===== src/rtl/fabric_cfg_pkg.sv =====
// fabric_cfg_pkg: shared loader state encoding and per-tile configuration chain lengths
package fabric_cfg_pkg;
  typedef enum logic [2:0] {CFG_IDLE, CFG_LOAD, CFG_SHIFT, CFG_SET, CFG_DONE} cfg_state_e;
  localparam int SLICE_CFG_BITS = 544;
  localparam int CB_CFG_BITS = 128;
  localparam int SB_CFG_BITS = 224;
  localparam int CLB_CHAIN_LEN = SLICE_CFG_BITS + 2 * CB_CFG_BITS + SB_CFG_BITS;
endpackage


===== src/rtl/fabric_config_loader_if.sv =====
// fabric_config_loader_if: valid/ready stream of configuration words
interface fabric_config_loader_if #(
  parameter int WORD_W = 32
);
  logic [WORD_W-1:0] cfg_word;
  logic cfg_valid;
  logic cfg_ready;
  modport master(output cfg_word, output cfg_valid, input cfg_ready);
  modport slave(input cfg_word, input cfg_valid, output cfg_ready);
endinterface


===== src/rtl/fabric_config_loader_piso.sv =====
// cfg_piso: word-wide parallel-in/serial-out register that tracks how many bits of the word remain
module cfg_piso #(
  parameter int WORD_W = 32,
  parameter int LW = $clog2(WORD_W + 1)
) (
  input  logic              clk,
  input  logic              rst,
  input  logic              load,
  input  logic              shift,
  input  logic [WORD_W-1:0] din,
  input  logic [LW-1:0]     len,
  output logic              sout,
  output logic [LW-1:0]     rem
);
  logic [WORD_W-1:0] sreg;
  assign sout = sreg[0];
  // a load overrides the shift so a gapless word replaces the one just finishing
  always_ff @(posedge clk or negedge rst)
    if (!rst) begin
      sreg <= '0;
      rem <= '0;
    end else if (load) begin
      sreg <= din;
      rem <= len;
    end else if (shift && rem != '0) begin
      sreg <= sreg >> 1;
      rem <= rem - LW'(1);
    end
endmodule


===== src/rtl/fabric_config_loader.sv =====
// fabric_config_loader: streams configuration words LSB first into a tile config chain, then pulses set
module fabric_config_loader import fabric_cfg_pkg::*; #(
  parameter int WORD_W = 32,
  parameter int CHAIN_LEN = CLB_CHAIN_LEN,
  parameter int SET_CYCLES = 1
) (
  input  logic clk,
  input  logic rst,
  input  logic start,
  input  logic abort,
  fabric_config_loader_if.slave cfg,
  output logic shift_out,
  output logic cen_out,
  output logic set_out,
  output logic busy,
  output logic done
);
  localparam int CNT_W = $clog2(CHAIN_LEN + 1);
  localparam int LW = $clog2(WORD_W + 1);
  localparam int SW = $clog2(SET_CYCLES + 1);
  cfg_state_e state, state_d;
  logic [CNT_W-1:0] bits_left, nxt_left;
  logic [SW-1:0] set_cnt;
  logic [LW-1:0] word_len, rem;
  logic sout, hs, go, last_bit, word_end;
  assign go = (state == CFG_IDLE || state == CFG_DONE) && start && !abort;
  assign last_bit = bits_left == CNT_W'(1);
  assign word_end = rem == LW'(1);
  assign nxt_left = bits_left - CNT_W'(state == CFG_SHIFT);
  assign word_len = (32'(nxt_left) < 32'(WORD_W)) ? LW'(nxt_left) : LW'(WORD_W);
  assign cfg.cfg_ready = !abort && (state == CFG_LOAD || (state == CFG_SHIFT && word_end && !last_bit));
  assign hs = cfg.cfg_ready && cfg.cfg_valid;
  cfg_piso #(.WORD_W(WORD_W)) u_piso (
    .clk  (clk),
    .rst  (rst),
    .load (hs),
    .shift(state == CFG_SHIFT),
    .din  (cfg.cfg_word),
    .len  (word_len),
    .sout (sout),
    .rem  (rem)
  );
  // next state and chain-side outputs; abort always wins
  always_comb begin
    state_d = state;
    shift_out = 1'b0;
    cen_out = 1'b0;
    set_out = 1'b0;
    busy = 1'b0;
    case (state)
      CFG_IDLE, CFG_DONE: state_d = go ? CFG_LOAD : state;
      CFG_LOAD: begin
        busy = 1'b1;
        state_d = abort ? CFG_IDLE : hs ? CFG_SHIFT : CFG_LOAD;
      end
      CFG_SHIFT: begin
        busy = 1'b1;
        cen_out = 1'b1;
        shift_out = sout;
        state_d = abort ? CFG_IDLE : last_bit ? CFG_SET : (!word_end || hs) ? CFG_SHIFT : CFG_LOAD;
      end
      CFG_SET: begin
        busy = 1'b1;
        set_out = 1'b1;
        state_d = abort ? CFG_IDLE : (set_cnt == SW'(SET_CYCLES - 1)) ? CFG_DONE : CFG_SET;
      end
      default: state_d = CFG_IDLE;
    endcase
  end
  // state, chain bit budget, set pulse width and the sticky completion flag
  always_ff @(posedge clk or negedge rst)
    if (!rst) begin
      state <= CFG_IDLE;
      bits_left <= '0;
      set_cnt <= '0;
      done <= 1'b0;
    end else begin
      state <= state_d;
      bits_left <= go ? CNT_W'(CHAIN_LEN) : nxt_left;
      set_cnt <= (state == CFG_SET) ? set_cnt + SW'(1) : '0;
      done <= (abort || go) ? 1'b0 : (state == CFG_SET && state_d == CFG_DONE) ? 1'b1 : done;
    end
endmodule


===== src/flat_wrapper.sv =====
// flat-port wrapper written by rule: the top's interface ports become plain ports
module fabric_config_loader_flat import fabric_cfg_pkg::*;
#(
  parameter int WORD_W = 32,
  parameter int CHAIN_LEN = CLB_CHAIN_LEN,
  parameter int SET_CYCLES = 1
)
  (clk, rst, start, abort, shift_out, cen_out, set_out, busy, done, cfg_cfg_word, cfg_cfg_valid, cfg_cfg_ready);
  fabric_config_loader_if #(.WORD_W(WORD_W)) cfg_i ();
  input  logic clk;
  input  logic rst;
  input  logic start;
  input  logic abort;
  output logic shift_out;
  output logic cen_out;
  output logic set_out;
  output logic busy;
  output logic done;
  input wire logic [$bits(cfg_i.cfg_word)-1:0] cfg_cfg_word;
  input wire logic [$bits(cfg_i.cfg_valid)-1:0] cfg_cfg_valid;
  output wire logic [$bits(cfg_i.cfg_ready)-1:0] cfg_cfg_ready;
  assign cfg_i.cfg_word = cfg_cfg_word;
  assign cfg_i.cfg_valid = cfg_cfg_valid;
  assign cfg_cfg_ready = cfg_i.cfg_ready;
  fabric_config_loader #(.WORD_W(WORD_W), .CHAIN_LEN(CHAIN_LEN), .SET_CYCLES(SET_CYCLES)) u_core (.clk(clk), .rst(rst), .start(start), .abort(abort), .cfg(cfg_i), .shift_out(shift_out), .cen_out(cen_out), .set_out(set_out), .busy(busy), .done(done));
endmodule

===== config.mk =====
export PLATFORM = asap7
export DESIGN_NAME = fabric_config_loader_flat
export DESIGN_NICKNAME = d
export VERILOG_FILES = /design/src/rtl/fabric_cfg_pkg.sv /design/src/rtl/fabric_config_loader_if.sv /design/src/rtl/fabric_config_loader_piso.sv /design/src/rtl/fabric_config_loader.sv /design/src/flat_wrapper.sv
export SDC_FILE = /design/constraint.sdc
export NUM_CORES = 1
export LEC_CHECK = 0
export ABC_AREA = 1
export BUFFER_PORTS_ARGS = -buffer_cell BUFx2_ASAP7_75t_R
export CAP_MARGIN = 5
export CORE_MARGIN = 1
export CORE_UTILIZATION = 51
export CORNER = TC
export DETAILED_ROUTE_END_ITERATION = 8
export PLACE_DENSITY = 0.72
export REMOVE_ABC_BUFFERS = 1
export SLEW_MARGIN = 15
export SYNTH_ARGS = -nofsm -noshare
export SYNTH_HDL_FRONTEND = slang
export SYNTH_SLANG_ARGS = --single-unit

===== constraint.sdc =====
# times in ps, capacitances in fF
create_clock -name clk -period 1000 [get_ports clk]
set_clock_uncertainty 15 [all_clocks]
set_input_delay 50 -clock clk [delete_from_list [all_inputs] [get_ports clk]]
set_output_delay 50 -clock clk [all_outputs]
set_load 2 [all_outputs]

Yosys cells after proc, flatten, opt, wreduce, memory -nomap -nowiden
Index checks and enable logic that the tools add are counted.

Add/subtract/negate cells: 3. Magnitude comparators: 1. Eq/ne operators: 7. Muxes and demuxes: 22. Reductions and logical operators: 21.

Operators by type and width (number): 32-bit two-way mux (2); 3-bit two-way mux (6); 6-bit two-way mux (3); 3-bit case mux with 4 select lines (1); 11-bit by 1-bit == test with 1-bit output, second input constant (1); 11-bit by 6-bit less-than comparator with 1-bit output, second input constant (1); 11-bit two-way mux (1); 11-bit by 1-bit subtractor with 11-bit output (1); 1-bit logical AND (8); 1-bit two-way mux (7); 3-bit by 2-bit == test with 1-bit output, second input constant (2); 3-bit == test, second input constant (2); 6-bit by 1-bit == test with 1-bit output, second input constant (1); 6-bit nonzero test (1); 6-bit by 1-bit subtractor with 6-bit output, second input constant (1); 1-bit logical OR (4); 2-bit two-way mux (2); 2-bit nonzero test (2); 3-bit by 1-bit == test with 1-bit output, second input constant (1); 1-bit logical NOT (3); 3-bit logical NOT (1); 3-bit OR reduction (1); 2-bit OR reduction (1); 1-bit adder, second input constant (1).

Flip-flop bits (word level): 54. Bits of input ports: 37. Output and inout port bits: 6. Word-level logic and storage cells: 60.

Longest topological paths before layout
Gate-level depths: netlist of the first run.

Depth in word-level cells: 15. Mapped depth: 11. Depth with buffers taken out: 10.

By module
Synthesis of the first run repeated with hierarchy kept, for this count alone.

Cells, all modules: 359. Area, all modules: 49.412 um^2.

Modules (own cells, without submodules): cfg_piso (instances 1, cells an instance 235, area each 32.528 um^2, sequential area each 14.405 um^2); fabric_config_loader (instances 1, cells an instance 124, area each 16.884 um^2, sequential area each 6.065 um^2).

Worst setup path after synthesis of the first run
Ideal clock, no wire load.

Path kind: reg2reg. Start: reg u_core.state[0]. End: reg u_core.state[0]. Setup time: 23.0 ps. Arrival: 302.4 ps. Data required time: 962.0 ps. Path slack: 659.6 ps. Cell stages (with the launch flop): 11. Buffers on the path: 2. Period minus slack after synthesis: 340.4 ps. Cells stage by stage: DFFASRHQNx1 -> NAND3x2 -> NOR2x2 -> AND2x2 -> AOI21x1 -> NOR2x2 -> INVx3 -> BUFx12f -> BUFx12f -> AOI21x1 -> OAI21x1.

Word-level cells in the longest chain between the ends: 11. Elaborated cells on any way between the ends: 22. Classes of those cells: 4 x eq/ne; 7 x mux; 11 x reduce/logical.

Ends and longest elaborated chain: start, declared (line fabric_config_loader.sv:21) `cfg_state_e state, state_d;`; start signal, assigned (line fabric_config_loader.sv:78) `state <= state_d;`; 3-bit by 2-bit == test with 1-bit output (line fabric_config_loader.sv:31, fabric_config_loader.sv:50); 1-bit logical AND (2 in series) (line fabric_config_loader.sv:31) `assign cfg.cfg_ready = !abort && (state == CFG_LOAD || (state == CFG_SHIFT && word_end && !last_bit));`; 1-bit logical OR (line fabric_config_loader.sv:31); 1-bit logical AND (line fabric_config_loader.sv:31); 1-bit logical AND (line fabric_config_loader.sv:32) `assign hs = cfg.cfg_ready && cfg.cfg_valid;`; 1-bit logical OR (line fabric_config_loader.sv:60) `state_d = abort ? CFG_IDLE : last_bit ? CFG_SET : (!word_end || hs) ? CFG_SHIFT : CFG_LOAD;`; 2-bit two-way mux (line fabric_config_loader.sv:60); 3-bit two-way mux (2 in series) (line fabric_config_loader.sv:60); 3-bit case mux with 4 select lines (*) (line fabric_config_loader.sv:50) `case (state)`; net u_core.state_d[0] (line fabric_config_loader.sv:21).

Mark *: on every way through the listed nets, which the timed path passes. The rest lies on a longest branch. A chain may end at the register's enable or synchronous reset.

Worst setup path after layout of the first run
Start: reg u_core.state[0]. End: reg u_core.u_piso.sreg[4].

Word-level cells in the longest chain between the ends: 7. Elaborated cells on any way between the ends: 10. Classes of those cells: 2 x eq/ne; 1 x mux; 7 x reduce/logical.

Ends and longest elaborated chain: 3-bit by 2-bit == test with 1-bit output (line fabric_config_loader.sv:31, fabric_config_loader.sv:37); 1-bit logical AND (2 in series) (line fabric_config_loader.sv:31); 1-bit logical OR (line fabric_config_loader.sv:31); 1-bit logical AND (line fabric_config_loader.sv:31); 1-bit logical AND (line fabric_config_loader.sv:32); 32-bit two-way mux / 2-bit nonzero test (equally long branches); end signal, assigned (line fabric_config_loader_piso.sv:23) `sreg <= din;`; end signal, assigned (line fabric_config_loader_piso.sv:26) `sreg <= sreg >> 1;`; end, declared (line fabric_config_loader_piso.sv:15) `logic [WORD_W-1:0] sreg;`.

Several ways; a longest one is shown, not always the timed one.

==> impl_metrics.py, run 1 <==
metrics = {
    "finish": {
        "area_growth_syn_to_layout_pct": 16.6,
        "fin_util_pct": 61.3,
        "final_layout_size_suffix_gt1_share_pct": 30.6,
        "diodes": 0,
        "nNetsFinal": 529,
        "final_common_cell": "BUFx2",
        "layout_common_cells": "81 x BUFx2, 55 x NOR2x1, 54 x DFFASRHQNx1, 54 x TIEHIx1, 52 x INVx1",
    },
    "grt": {
        "grt_util_all_layers_pct": 7.24,
        "grt_max_degree": 66,
        "grt_pass1_vias": 3242,
        "grt_pass1_wl_mm": 1.36,
        "overflow": 0,
    },
    "setup_path": {
        "path_cells": "NAND3x2, NOR2x2, AND2x2, AOI21x1, NOR2x2, INVx3, NOR2x1, AOI21x1",
        "crit_type": "reg -> reg",
        "reg2reg_slack_ps": 515,
        "critPathSlowestCell": "INVx3",
        "end_kind": "register",
        "timing.rr.end": "u_core.u_piso.sreg[4]",
        "startpoint_type": "register",
        "cp_data_arrival_time_ps": 508,
        "slowest_delay_ps": 114,
        "worstPathRequired_ps": 1023,
        "path_delay_family": "simple AND/OR/NAND/NOR gates",
        "rr_startpoint": "u_core.state[0]",
        "cp-startpoint": "u_core.state[0]",
        "path_depth": 8,
        "timing.critical_path.buf_inv": 1,
        "path_max_fanout": 65,
        "reg2reg_depth": 8,
    },
    "floorplan": {
        "fp.dieH_microns": 12.0,
        "core_sq_um": 96.1,
        "num_rows": 36,
        "dieArea_sq_um": 143,
        "fp.dieW_microns": 12.0,
        "pin_count": 43,
        "initial_core_util_pct": 52.6,
    },
    "yosys": {
        "ys_async_sr_fraction_pct": 100,
        "ys_ff_latch": 54,
        "ys.flop_type": "DFFASRHQNx1",
        "synth_area_sq_um": 50.5,
        "synth.largest_area_cell": "DFFASRHQNx1",
        "synth_comb_area_leader": "simple AND/OR/NAND/NOR gates",
        "avgSynthCellArea_sq_um": 0.135,
        "synth_compound_area_share_pct": 20.4,
        "synth_xor_xnor_area_share_pct": 2.22,
        "ys_seq_area_share_pct": 40.5,
        "yosysTopAreaCellShare_pct": 40.5,
        "synth-simple-area-share_pct": 27.7,
        "synthTopCellsByArea": "DFFASRHQNx1 41%, AOI21x1 9.7%, NOR2x1 9.5%",
        "yosysWarnings": 1,
        "ys_types": 29,
        "synth_adder_area_share_pct": 0,
        "netlist_instances": 373,
    },
    "clock_tree": {
        "clock_latency_ps": 59,
        "clk_pin_slew_ps": 48,
        "cts_root_buf": "BUFx2",
        "cts_tree": "built",
        "htreeDepth": 2,
        "cts.sinks": 54,
        "cts_setup_buffers": 0,
        "cts_buffer_depth": 2,
        "cts-resized-gates": 0,
        "cts_buffers": 5,
        "postCtsHoldBufs": 30,
    },
    "timing": {
        "fin_crit_ps": 485,
        "maxSlewHeadroom_pct": 23.4,
        "post-route-period-util_pct": 48.5,
        "tns_ps": 0,
        "holdWs_ps": 2.36,
        "fmax_ghz": 2.06,
        "report.final.slew_viol_count": 0,
        "finalSetupViolations": 0,
        "worst_slew_pin_slew_ps": 245,
        "rsz0062_at_grt": "false",
        "hold_viol": 0,
    },
    "routing": {
        "routedLengthm2_microns": 306,
        "dr_wl_m4_microns": 69,
        "first_pass_iters": 3,
        "drtAntennaViolNets": 0,
        "drt-total-wl_microns": 784,
        "via_per_inst": 5.86,
        "vias": 3312,
        "initialDrtViolationCount": 72,
        "wl_m3_microns": 384,
        "drt-wirelength-per-cell_microns": 1.39,
        "remaining_drc_errors": 0,
    },
    "pwr": {
        "power_density_mw_per_mm2": 3550,
        "total_power_mw": 0.209,
        "irDropWorstVdd_v": 0.00102,
        "leakagePower_nw": 40.7,
    },
    "hold_path": {
        "whs_endpoint": "u_core.u_piso.sreg[28]",
        "hp-class": "in -> reg",
        "hold_start": "cfg_cfg_word[28]",
        "hold_depth": 4,
    },
    "place": {
        "hpwl_microns": 558,
        "gp_congestion": 0.546,
        "port-buffer-count": 42,
    },
    "run_status": {
        "outcome": "finished, final reports clean",
    },
    "job": {
        "cap_viol_max_count": 0,
    },
}
-- state kept, by name, indices dropped and copies added, names as in the netlist --
register	cells
u_core.u_piso.rem	6
u_core.state	3
u_core.bits_left	11
u_core.u_piso.sreg	32
u_core.set_cnt	1
u_core.done	1
-- final cells by class --
cell class / instances / area (sq um)
Multi-Input combinational cell: 247 / 25.4
Inverter: 55 / 2.46
Clock inverter: 1 / 0.0729
Tap cell: 72 / 2.10
Tie cell: 54 / 2.36
Sequential cell: 54 / 20.5
Clock buffer: 7 / 0.510
Timing Repair Buffer: 75 / 5.48
Fill cell: 534 / 37.2
-- logic make-up (layout without fill, tap and decap cells) --
kind of cell / Yosys count / in the layout
flops: 54 / 54
buf+inv: 71 / 138
other cells: 1 / 54
xor+xnor: 7 / 7
compound gates: 94 / 94
simple gates: 146 / 146
-- how the worst max path moves through the flow --
stage	to	slack (ps)
floorplan	u_core.u_piso.sreg[20]	553
global placement	u_core.u_piso.sreg[15]	534
detailed placement	u_core.u_piso.sreg[16]	529
CTS	u_core.u_piso.sreg[8]	520
global route	u_core.u_piso.sreg[4]	496
finish	u_core.u_piso.sreg[4]	515
-- tightest hold or removal path, cell delays in order --
cell	delay, ps
BUFx2	15
BUFx2	18
NOR2x1	10
AOI21x1	8
-- cells in the mapped netlist, types with 4 or more instances --
| master | instances |
|---|---|
| BUFx2 | 8 |
| INVx1 | 52 |
| NOR3x1 | 7 |
| AND2x2 | 16 |
| XOR2x2 | 7 |
| OAI21x1 | 7 |
| NAND3x1 | 5 |
| NAND2x1 | 49 |
| AOI21x1 | 42 |
| AO21x1 | 5 |
| BUFx12f | 4 |
| DFFASRHQNx1 | 54 |
| OA21x2 | 36 |
| OR3x1 | 4 |
| NOR2x1 | 55 |
| AND3x1 | 5 |
-- through the flow --
step	area, sq um	worst slack, ps	instances
2_1_floorplan	50.7	553	410
3_3_place_gp	56.0	534	525
3_5_place_dp	56.0	529	525
4_1_cts	58.7	520	563
5_1_grt	58.9	496	565
6_report	58.9	515	565
-- where the power goes --
group          total [mW]  internal (mW)  switching (mW)
clock network      0.0273        0.00752          0.0197
registers          0.0980         0.0842          0.0138
logic              0.0839         0.0435          0.0404
-- layer usage --
metal  GRT usage [%]  vias to the layer above  part of all wire (%)
M3              14.8                      151                    49
M1                 -                     1353                     -
M7                 0                        -                     0
M2              16.3                     1783                    39
M4              2.36                       25                   8.8
M6                 0                        0                     0
M5              1.97                        0                   2.9
(Power assumes the default switching activity.)
==> run 2, diff against run 1 <==
--- a/config.mk
+++ b/config.mk
@@ -5,14 +5,14 @@
 export SDC_FILE = /design/constraint.sdc
 export NUM_CORES = 1
 export LEC_CHECK = 0
-export ABC_AREA = 1
+export ABC_AREA = 0
 export BUFFER_PORTS_ARGS = -buffer_cell BUFx2_ASAP7_75t_R
 export CAP_MARGIN = 5
 export CORE_MARGIN = 1
 export CORE_UTILIZATION = 51
 export CORNER = TC
 export DETAILED_ROUTE_END_ITERATION = 8
-export PLACE_DENSITY = 0.72
+export PLACE_DENSITY = 0.75
 export REMOVE_ABC_BUFFERS = 1
 export SLEW_MARGIN = 15
 export SYNTH_ARGS = -nofsm -noshare
==> constraint.sdc (replaced) <==
# times in ps, capacitances in fF
create_clock -name clk -period 390 [get_ports clk]
set_clock_uncertainty 15 [all_clocks]
set_input_delay 19.5 -clock clk [delete_from_list [all_inputs] [get_ports clk]]
set_output_delay 19.5 -clock clk [all_outputs]
set_load 2 [all_outputs]
==> run 2 against run 1 <==
Net effect: the flow now finishes with violations (hold timing); flip-flop and latch count unchanged; core utilization increased by 8.0 points; sequential share of layout area increased by 0.069 points; non-clock buffer count increased by 79; sequential power increased to 3.3 times the previous value; routed wire length increased by 10%; first-iteration DRC count increased by 15%; clock power increased to 2.8 times the previous value; global-route usage increased by 1.6 points; largest cell class is now sequential cells; highest routed layer unchanged.
==> impl_metrics.py, run 2 <==
metrics = {
    "pwr": {
        "total_power_mw": 0.793,
        "p_seq_share_pct": 41.0,
        "swShare_pct": 32.7,
        "power_density_mw_per_mm2": 13500,
        "irDropWorstVdd_v": 0.00388,
        "leakagePower_nw": 41.6,
        "pwr-share-comb_pct": 49.4,
        "pwr-share-clk_pct": 9.6,
        "p_switching_mw": 0.259,
        "p_int_mw": 0.534,
    },
    "yosys": {
        "yosysWarnings": 1,
        "ys_types": 35,
        "ys_seq_area_share_pct": 46.6,
        "synthTopCellsByArea": "DFFASRHQNx1 47%, OA211x2 8.8%, NAND2x1 7.6%",
        "avgSynthCellArea_sq_um": 0.149,
        "ys_async_sr_fraction_pct": 100,
        "post-synth-top-count-cell": "DFFASRHQNx1",
        "synth_area_sq_um": 43.9,
        "ys.flop_type": "DFFASRHQNx1",
        "netlist_instances": 294,
        "ys_ff_latch": 54,
        "netlist_top_cells_count": "54 x DFFASRHQNx1, 38 x NAND2x1, 33 x AO21x1, 33 x OA211x2, 28 x INVx1",
        "synth.largest_area_cell": "DFFASRHQNx1",
        "yosysTopAreaCellShare_pct": 46.6,
    },
    "grt": {
        "overflow": 0,
        "grt_util_all_layers_pct": 8.85,
        "grt_pass1_wl_mm": 1.48,
        "grt_max_degree": 55,
        "grt_pass1_vias": 3505,
    },
    "finish": {
        "diodes": 0,
        "layout_common_cells": "149 x BUFx2, 54 x DFFASRHQNx1, 54 x TIEHIx1, 38 x NAND2x1",
        "reg_top3": "u_core.u_piso.sreg x32, u_core.bits_left x11, u_core.u_piso.rem x6",
        "final_layout_size_suffix_gt1_share_pct": 50.4,
        "final_common_cell": "BUFx2",
        "top_register": "u_core.u_piso.sreg",
        "area_growth_syn_to_layout_pct": 33.8,
        "nNetsFinal": 528,
        "fillers": 436,
        "largest_reg_flops": 32,
    },
    "setup_path": {
        "reg2reg_depth": 7,
        "reg2reg_slack_ps": 23,
        "worstPathRequired_ps": 437,
        "cp_data_arrival_time_ps": 414,
        "crit_type": "reg -> reg",
        "timing.rr.end": "u_core.u_piso.sreg[24]",
        "critPathSlowestCell": "DFFASRHQNx1",
        "path_cells": "INVx4, OR5x1, OA31x2, BUFx3, OA211x2, AO21x1, BUFx2",
        "slowest_delay_ps": 99,
        "startpoint_type": "register",
        "rr_startpoint": "u_core.state[1]",
        "path_max_fanout": 12,
        "end_kind": "register",
    },
    "run_status": {
        "violations": "hold timing",
        "outcome": "finished, violations left",
    },
    "routing": {
        "vias": 3525,
        "drt-total-wl_microns": 863,
        "remaining_drc_errors": 0,
        "via_per_inst": 6.29,
        "drtAntennaViolNets": 0,
        "routedLengthm2_microns": 307,
        "dr_wl_m4_microns": 77,
        "initialDrtViolationCount": 83,
        "drt-wirelength-per-cell_microns": 1.54,
        "wl_m3_microns": 450,
        "first_pass_iters": 4,
    },
    "job": {
        "cap_viol_max_count": 0,
    },
    "timing": {
        "holdWs_ps": -3.09,
        "finalSetupViolations": 0,
        "tns_ps": 0,
        "fin_ws_ps": 22.5,
        "maxSlewHeadroom_pct": 23.6,
        "post-route-period-util_pct": 94.2,
        "fmax_ghz": 2.72,
        "report.final.slew_viol_count": 0,
        "fin_crit_ps": 367,
        "rsz0062_at_grt": "false",
        "worst_slew_pin_slew_ps": 245,
        "hold_viol": 3,
    },
    "hold_path": {
        "hp-class": "in -> async",
    },
    "floorplan": {
        "initial_core_util_pct": 51.8,
        "num_rows": 34,
        "pin_count": 43,
        "dieArea_sq_um": 127,
        "fp.dieH_microns": 11.3,
        "core_sq_um": 84.8,
        "fp.dieW_microns": 11.3,
    },
    "clock_tree": {
        "cts_tree": "built",
        "cts_root_buf": "BUFx2",
        "clk_pin_slew_ps": 49,
        "cts.sinks": 54,
        "cts_buffers": 5,
        "cts_buffer_depth": 2,
        "clock_latency_ps": 59,
        "cts_setup_buffers": 0,
        "htreeDepth": 2,
    },
    "place": {
        "hpwl_microns": 583,
        "gp_congestion": 0.521,
        "port-buffer-count": 42,
        "dp_slack_ps": 47.4,
    },
}
-- run 2: critical path, delay by kind of cell (launching register included) --
kind / cells / cell delay [ps]
compound gates: 3 / 119
buf+inv: 3 / 71
simple gates: 1 / 64
flops: 1 / 99
-- run 2: worst max path at each step --
stage	startpoint	end	slack [ps]
after floorplan	u_core.state[2]	u_core.u_piso.rem[4]	0.4
after global placement	u_core.state[1]	u_core.u_piso.sreg[27]	54
after detailed placement	u_core.state[1]	u_core.u_piso.sreg[14]	47
after CTS	u_core.state[1]	u_core.u_piso.sreg[30]	27
after global routing	u_core.state[1]	u_core.u_piso.sreg[27]	16
final	u_core.state[1]	u_core.u_piso.sreg[24]	23
-- run 2: what timing repair did --
item | in CTS | in global routing
hold buffers | 101 | 1
gates resized for setup | 0 | 0
hold endpoints to repair | 90 | 54
-- run 2: logic make-up after synthesis --
logic type	after synthesis	share of synthesized area, %
AOI/OAI and AO/OA	85	20.7
xor gates and xnor gates	15	5.48
buffers and inverters	47	6.94
DFF	54	46.6
other	1	0.0996
and+or+nand+nor	92	20.2
-- run 2: stage by stage --
| step | instance area (sq um) | cells | utilization [%] |
|---|---|---|---|
| after floorplan | 44.6 | 330 | - |
| after global placement | 50.7 | 450 | 59.8 |
| after detailed placement | 50.7 | 450 | 59.8 |
| after CTS | 58.7 | 559 | 69.2 |
| after global routing | 58.8 | 560 | 69.3 |
| final | 58.8 | 560 | 69.3 |
-- run 2: per-layer routing --
layer / vias to the layer above / global-route usage, % / share of wire (%)
M7: - / 0 / 0
M5: 0 / 2.21 / 3.1
M4: 28 / 2.03 / 8.9
M1: 1356 / - / -
M2: 1931 / 19.0 / 36
M6: 0 / 0 / 0
M3: 210 / 19.6 / 52
-- run 2: cell type report --
cell class	instances	area, sq um	area share (%)
Tap cell	68	1.98	3.37
Inverter	30	1.37	2.33
Timing Repair Buffer	154	11.5	19.6
Clock buffer	6	0.539	0.918
Sequential cell	54	20.5	34.8
Clock inverter	2	0.146	0.248
Multi-Input combinational cell	192	20.4	34.6
Tie cell	54	2.36	4.02
-- run 2: power groups by stage --
| stage | clock (mW) | combinational, mW | sequential (mW) |
|---|---|---|---|
| 5_1_grt | 0.0816 | 0.409 | 0.330 |
| 6_report | 0.0764 | 0.391 | 0.325 |
| 2_1_floorplan | 0 | 0.275 | 0.318 |
| 3_5_place_dp | 0 | 0.322 | 0.330 |
| 4_1_cts | 0.0773 | 0.389 | 0.325 |
| 3_3_place_gp | 0 | 0.317 | 0.329 |
==> run 3, diff against run 2 <==
--- a/config.mk
+++ b/config.mk
@@ -12,7 +12,8 @@
 export CORE_UTILIZATION = 51
 export CORNER = TC
 export DETAILED_ROUTE_END_ITERATION = 8
-export PLACE_DENSITY = 0.75
+export HOLD_SLACK_MARGIN = 15.0
+export PLACE_DENSITY = 0.76
 export REMOVE_ABC_BUFFERS = 1
 export SLEW_MARGIN = 15
 export SYNTH_ARGS = -nofsm -noshare
==> run 3 against run 2 <==
Net effect: flip-flop and latch count did not move; setup slack got worse by 8.2 ps; highest routed layer unchanged; final area rose by 4.7%; critical path depth did not move; the flow now finishes without violations.
==> impl_metrics.py, run 3 (synthesized netlist as in run 2, its figures left out) <==
metrics = {
    "grt": {
        "grt_util_all_layers_pct": 8.99,
        "overflow": 0,
        "grt.busiest_layer": "M2",
        "grt_pass1_vias": 3363,
        "use_m3_pct": 19.2,
        "grt_pass1_wl_mm": 1.49,
        "grt_util_m4_pct": 2.03,
        "grt_max_degree": 55,
        "use_m2_pct": 20.6,
    },
    "setup_path": {
        "rr_startpoint": "u_core.state[1]",
        "startpoint_type": "register",
        "reg2reg_slack_ps": 14,
        "timing.rr.end": "u_core.u_piso.sreg[18]",
        "worstPathRequired_ps": 437,
        "crit_type": "reg -> reg",
        "reg2reg_depth": 7,
        "end_kind": "register",
        "cp_data_arrival_time_ps": 423,
        "path_max_fanout": 25,
    },
    "finish": {
        "nNetsFinal": 566,
        "layout_common_cells": "190 x BUFx2, 54 x DFFASRHQNx1, 54 x TIEHIx1, 38 x NAND2x1",
        "instances_no_fill": 598,
        "top_register": "u_core.u_piso.sreg",
        "final_common_cell": "BUFx2",
        "final_layout_size_suffix_gt1_share_pct": 54.0,
        "fin_util_pct": 72.6,
        "reg_top3": "u_core.u_piso.sreg x32, u_core.bits_left x11, u_core.u_piso.rem x6",
        "fillers": 417,
        "diodes": 0,
        "area_growth_syn_to_layout_pct": 40.2,
        "largest_reg_flops": 32,
    },
    "floorplan": {
        "fp.dieW_microns": 11.3,
        "fp.dieH_microns": 11.3,
        "core_sq_um": 84.8,
        "pin_count": 43,
        "initial_core_util_pct": 51.8,
        "num_rows": 34,
        "dieArea_sq_um": 127,
    },
    "clock_tree": {
        "cts_root_buf": "BUFx2",
        "cts_buffer_depth": 2,
        "clk_pin_slew_ps": 55,
        "htreeDepth": 2,
        "clock_latency_ps": 61,
        "cts_tree": "built",
        "cts_buffers": 5,
        "cts.sinks": 54,
        "cts-resized-gates": 0,
    },
    "place": {
        "hpwl_microns": 566,
        "port-buffer-count": 42,
        "dp_cells": 447,
        "dp_slack_ps": 40.7,
        "gp_congestion": 0.523,
    },
    "timing": {
        "maxSlewHeadroom_pct": 41.4,
        "fmax_ghz": 2.66,
        "worst_slew_pin_slew_ps": 188,
        "tns_ps": 0,
        "rsz0062_at_grt": "false",
        "fin_crit_ps": 376,
        "fin_ws_ps": 14.3,
        "finalSetupViolations": 0,
        "post-route-period-util_pct": 96.3,
        "report.final.slew_viol_count": 0,
        "hold_viol": 0,
    },
    "routing": {
        "dr_wl_m4_microns": 92,
        "first_pass_iters": 4,
        "vias": 3708,
        "via_per_inst": 6.20,
        "remaining_drc_errors": 0,
        "drt-wirelength-per-cell_microns": 1.60,
        "initialDrtViolationCount": 133,
        "drtAntennaViolNets": 0,
        "routedLengthm2_microns": 336,
        "wl_m3_microns": 505,
        "drt-total-wl_microns": 955,
    },
    "hold_path": {
        "hold_depth": 6,
        "hold_start": "cfg_cfg_word[5]",
        "whs_endpoint": "u_core.u_piso.sreg[5]",
        "hp-class": "in -> reg",
    },
    "run_status": {
        "outcome": "finished, final reports clean",
    },
    "job": {
        "cap_viol_max_count": 0,
    },
    "pwr": {
        "power_density_mw_per_mm2": 12900,
        "irDropWorstVdd_v": 0.00375,
        "total_power_mw": 0.792,
        "leakagePower_nw": 44.0,
    },
}
run 3: changes by cell type in the layout (fill, tap and decap cells not counted):
cell	before	now
INVx4	1	2
BUFx3	7	4
INVx3	2	0
INVx6	0	1
BUFx2	149	190
run 3: power by group:
part	internal, mW	total (mW)	switching, mW	leakage, nW
registers	0.259	0.322	0.0627	9.12
clock network	0.0251	0.0809	0.0558	0.836
logic	0.245	0.390	0.144	34.1
run 3: layout make-up:
type                            count  area, sq um  area share (%)
Clock buffer                        6        0.539           0.876
Clock inverter                      2        0.204           0.332
Inverter                           30         1.37            2.23
Multi-Input combinational cell    192         20.4            33.1
Sequential cell                    54         20.5            33.3
Tap cell                           68         1.98            3.22
Tie cell                           54         2.36            3.84
Timing Repair Buffer              192         14.3            23.2
run 3: worst max-delay path, cell delays in order, from the launching register on:
cell	delay, ps
DFFASRHQNx1	99
INVx4	17
OR5x1	63
OA31x2	56
BUFx6f	34
OA211x2	43
AO21x2	25
BUFx2	19
run 3: how the worst max path moves through the flow:
stage / start / to / slack [ps] / depth (start not counted)
floorplan: u_core.state[2] / u_core.u_piso.rem[4] / 0.4 / 6
global placement: u_core.state[1] / u_core.u_piso.sreg[19] / 48 / 6
detailed placement: u_core.state[1] / u_core.u_piso.sreg[17] / 41 / 6
CTS: u_core.state[1] / u_core.u_piso.sreg[17] / 21 / 7
global route: u_core.state[2] / u_core.u_piso.sreg[18] / 5 / 7
finish: u_core.state[1] / u_core.u_piso.sreg[18] / 14 / 7
run 3: layer usage:
layer  part of all wire, %  vias up
M7                       0        -
M3                      53      240
M6                       0        0
M5                     2.2        0
M1                       -     1432
M2                      35     2012
M4                     9.6       24
run 3: through the flow:
stage / hold slack (ps) / instance area, sq um
6_report: 18.7 / 61.6
3_3_place_gp: 29.3 / 50.4
5_1_grt: 16.9 / 61.6
3_5_place_dp: 29.2 / 50.4
4_1_cts: -11.7 / 58.6
2_1_floorplan: -16.7 / 44.6
run 3: what timing repair did:
action / in CTS / in global routing
setup buffers: 0 / 0
endpoints found under the hold margin: 91 / 88
hold buffers: 103 / 40
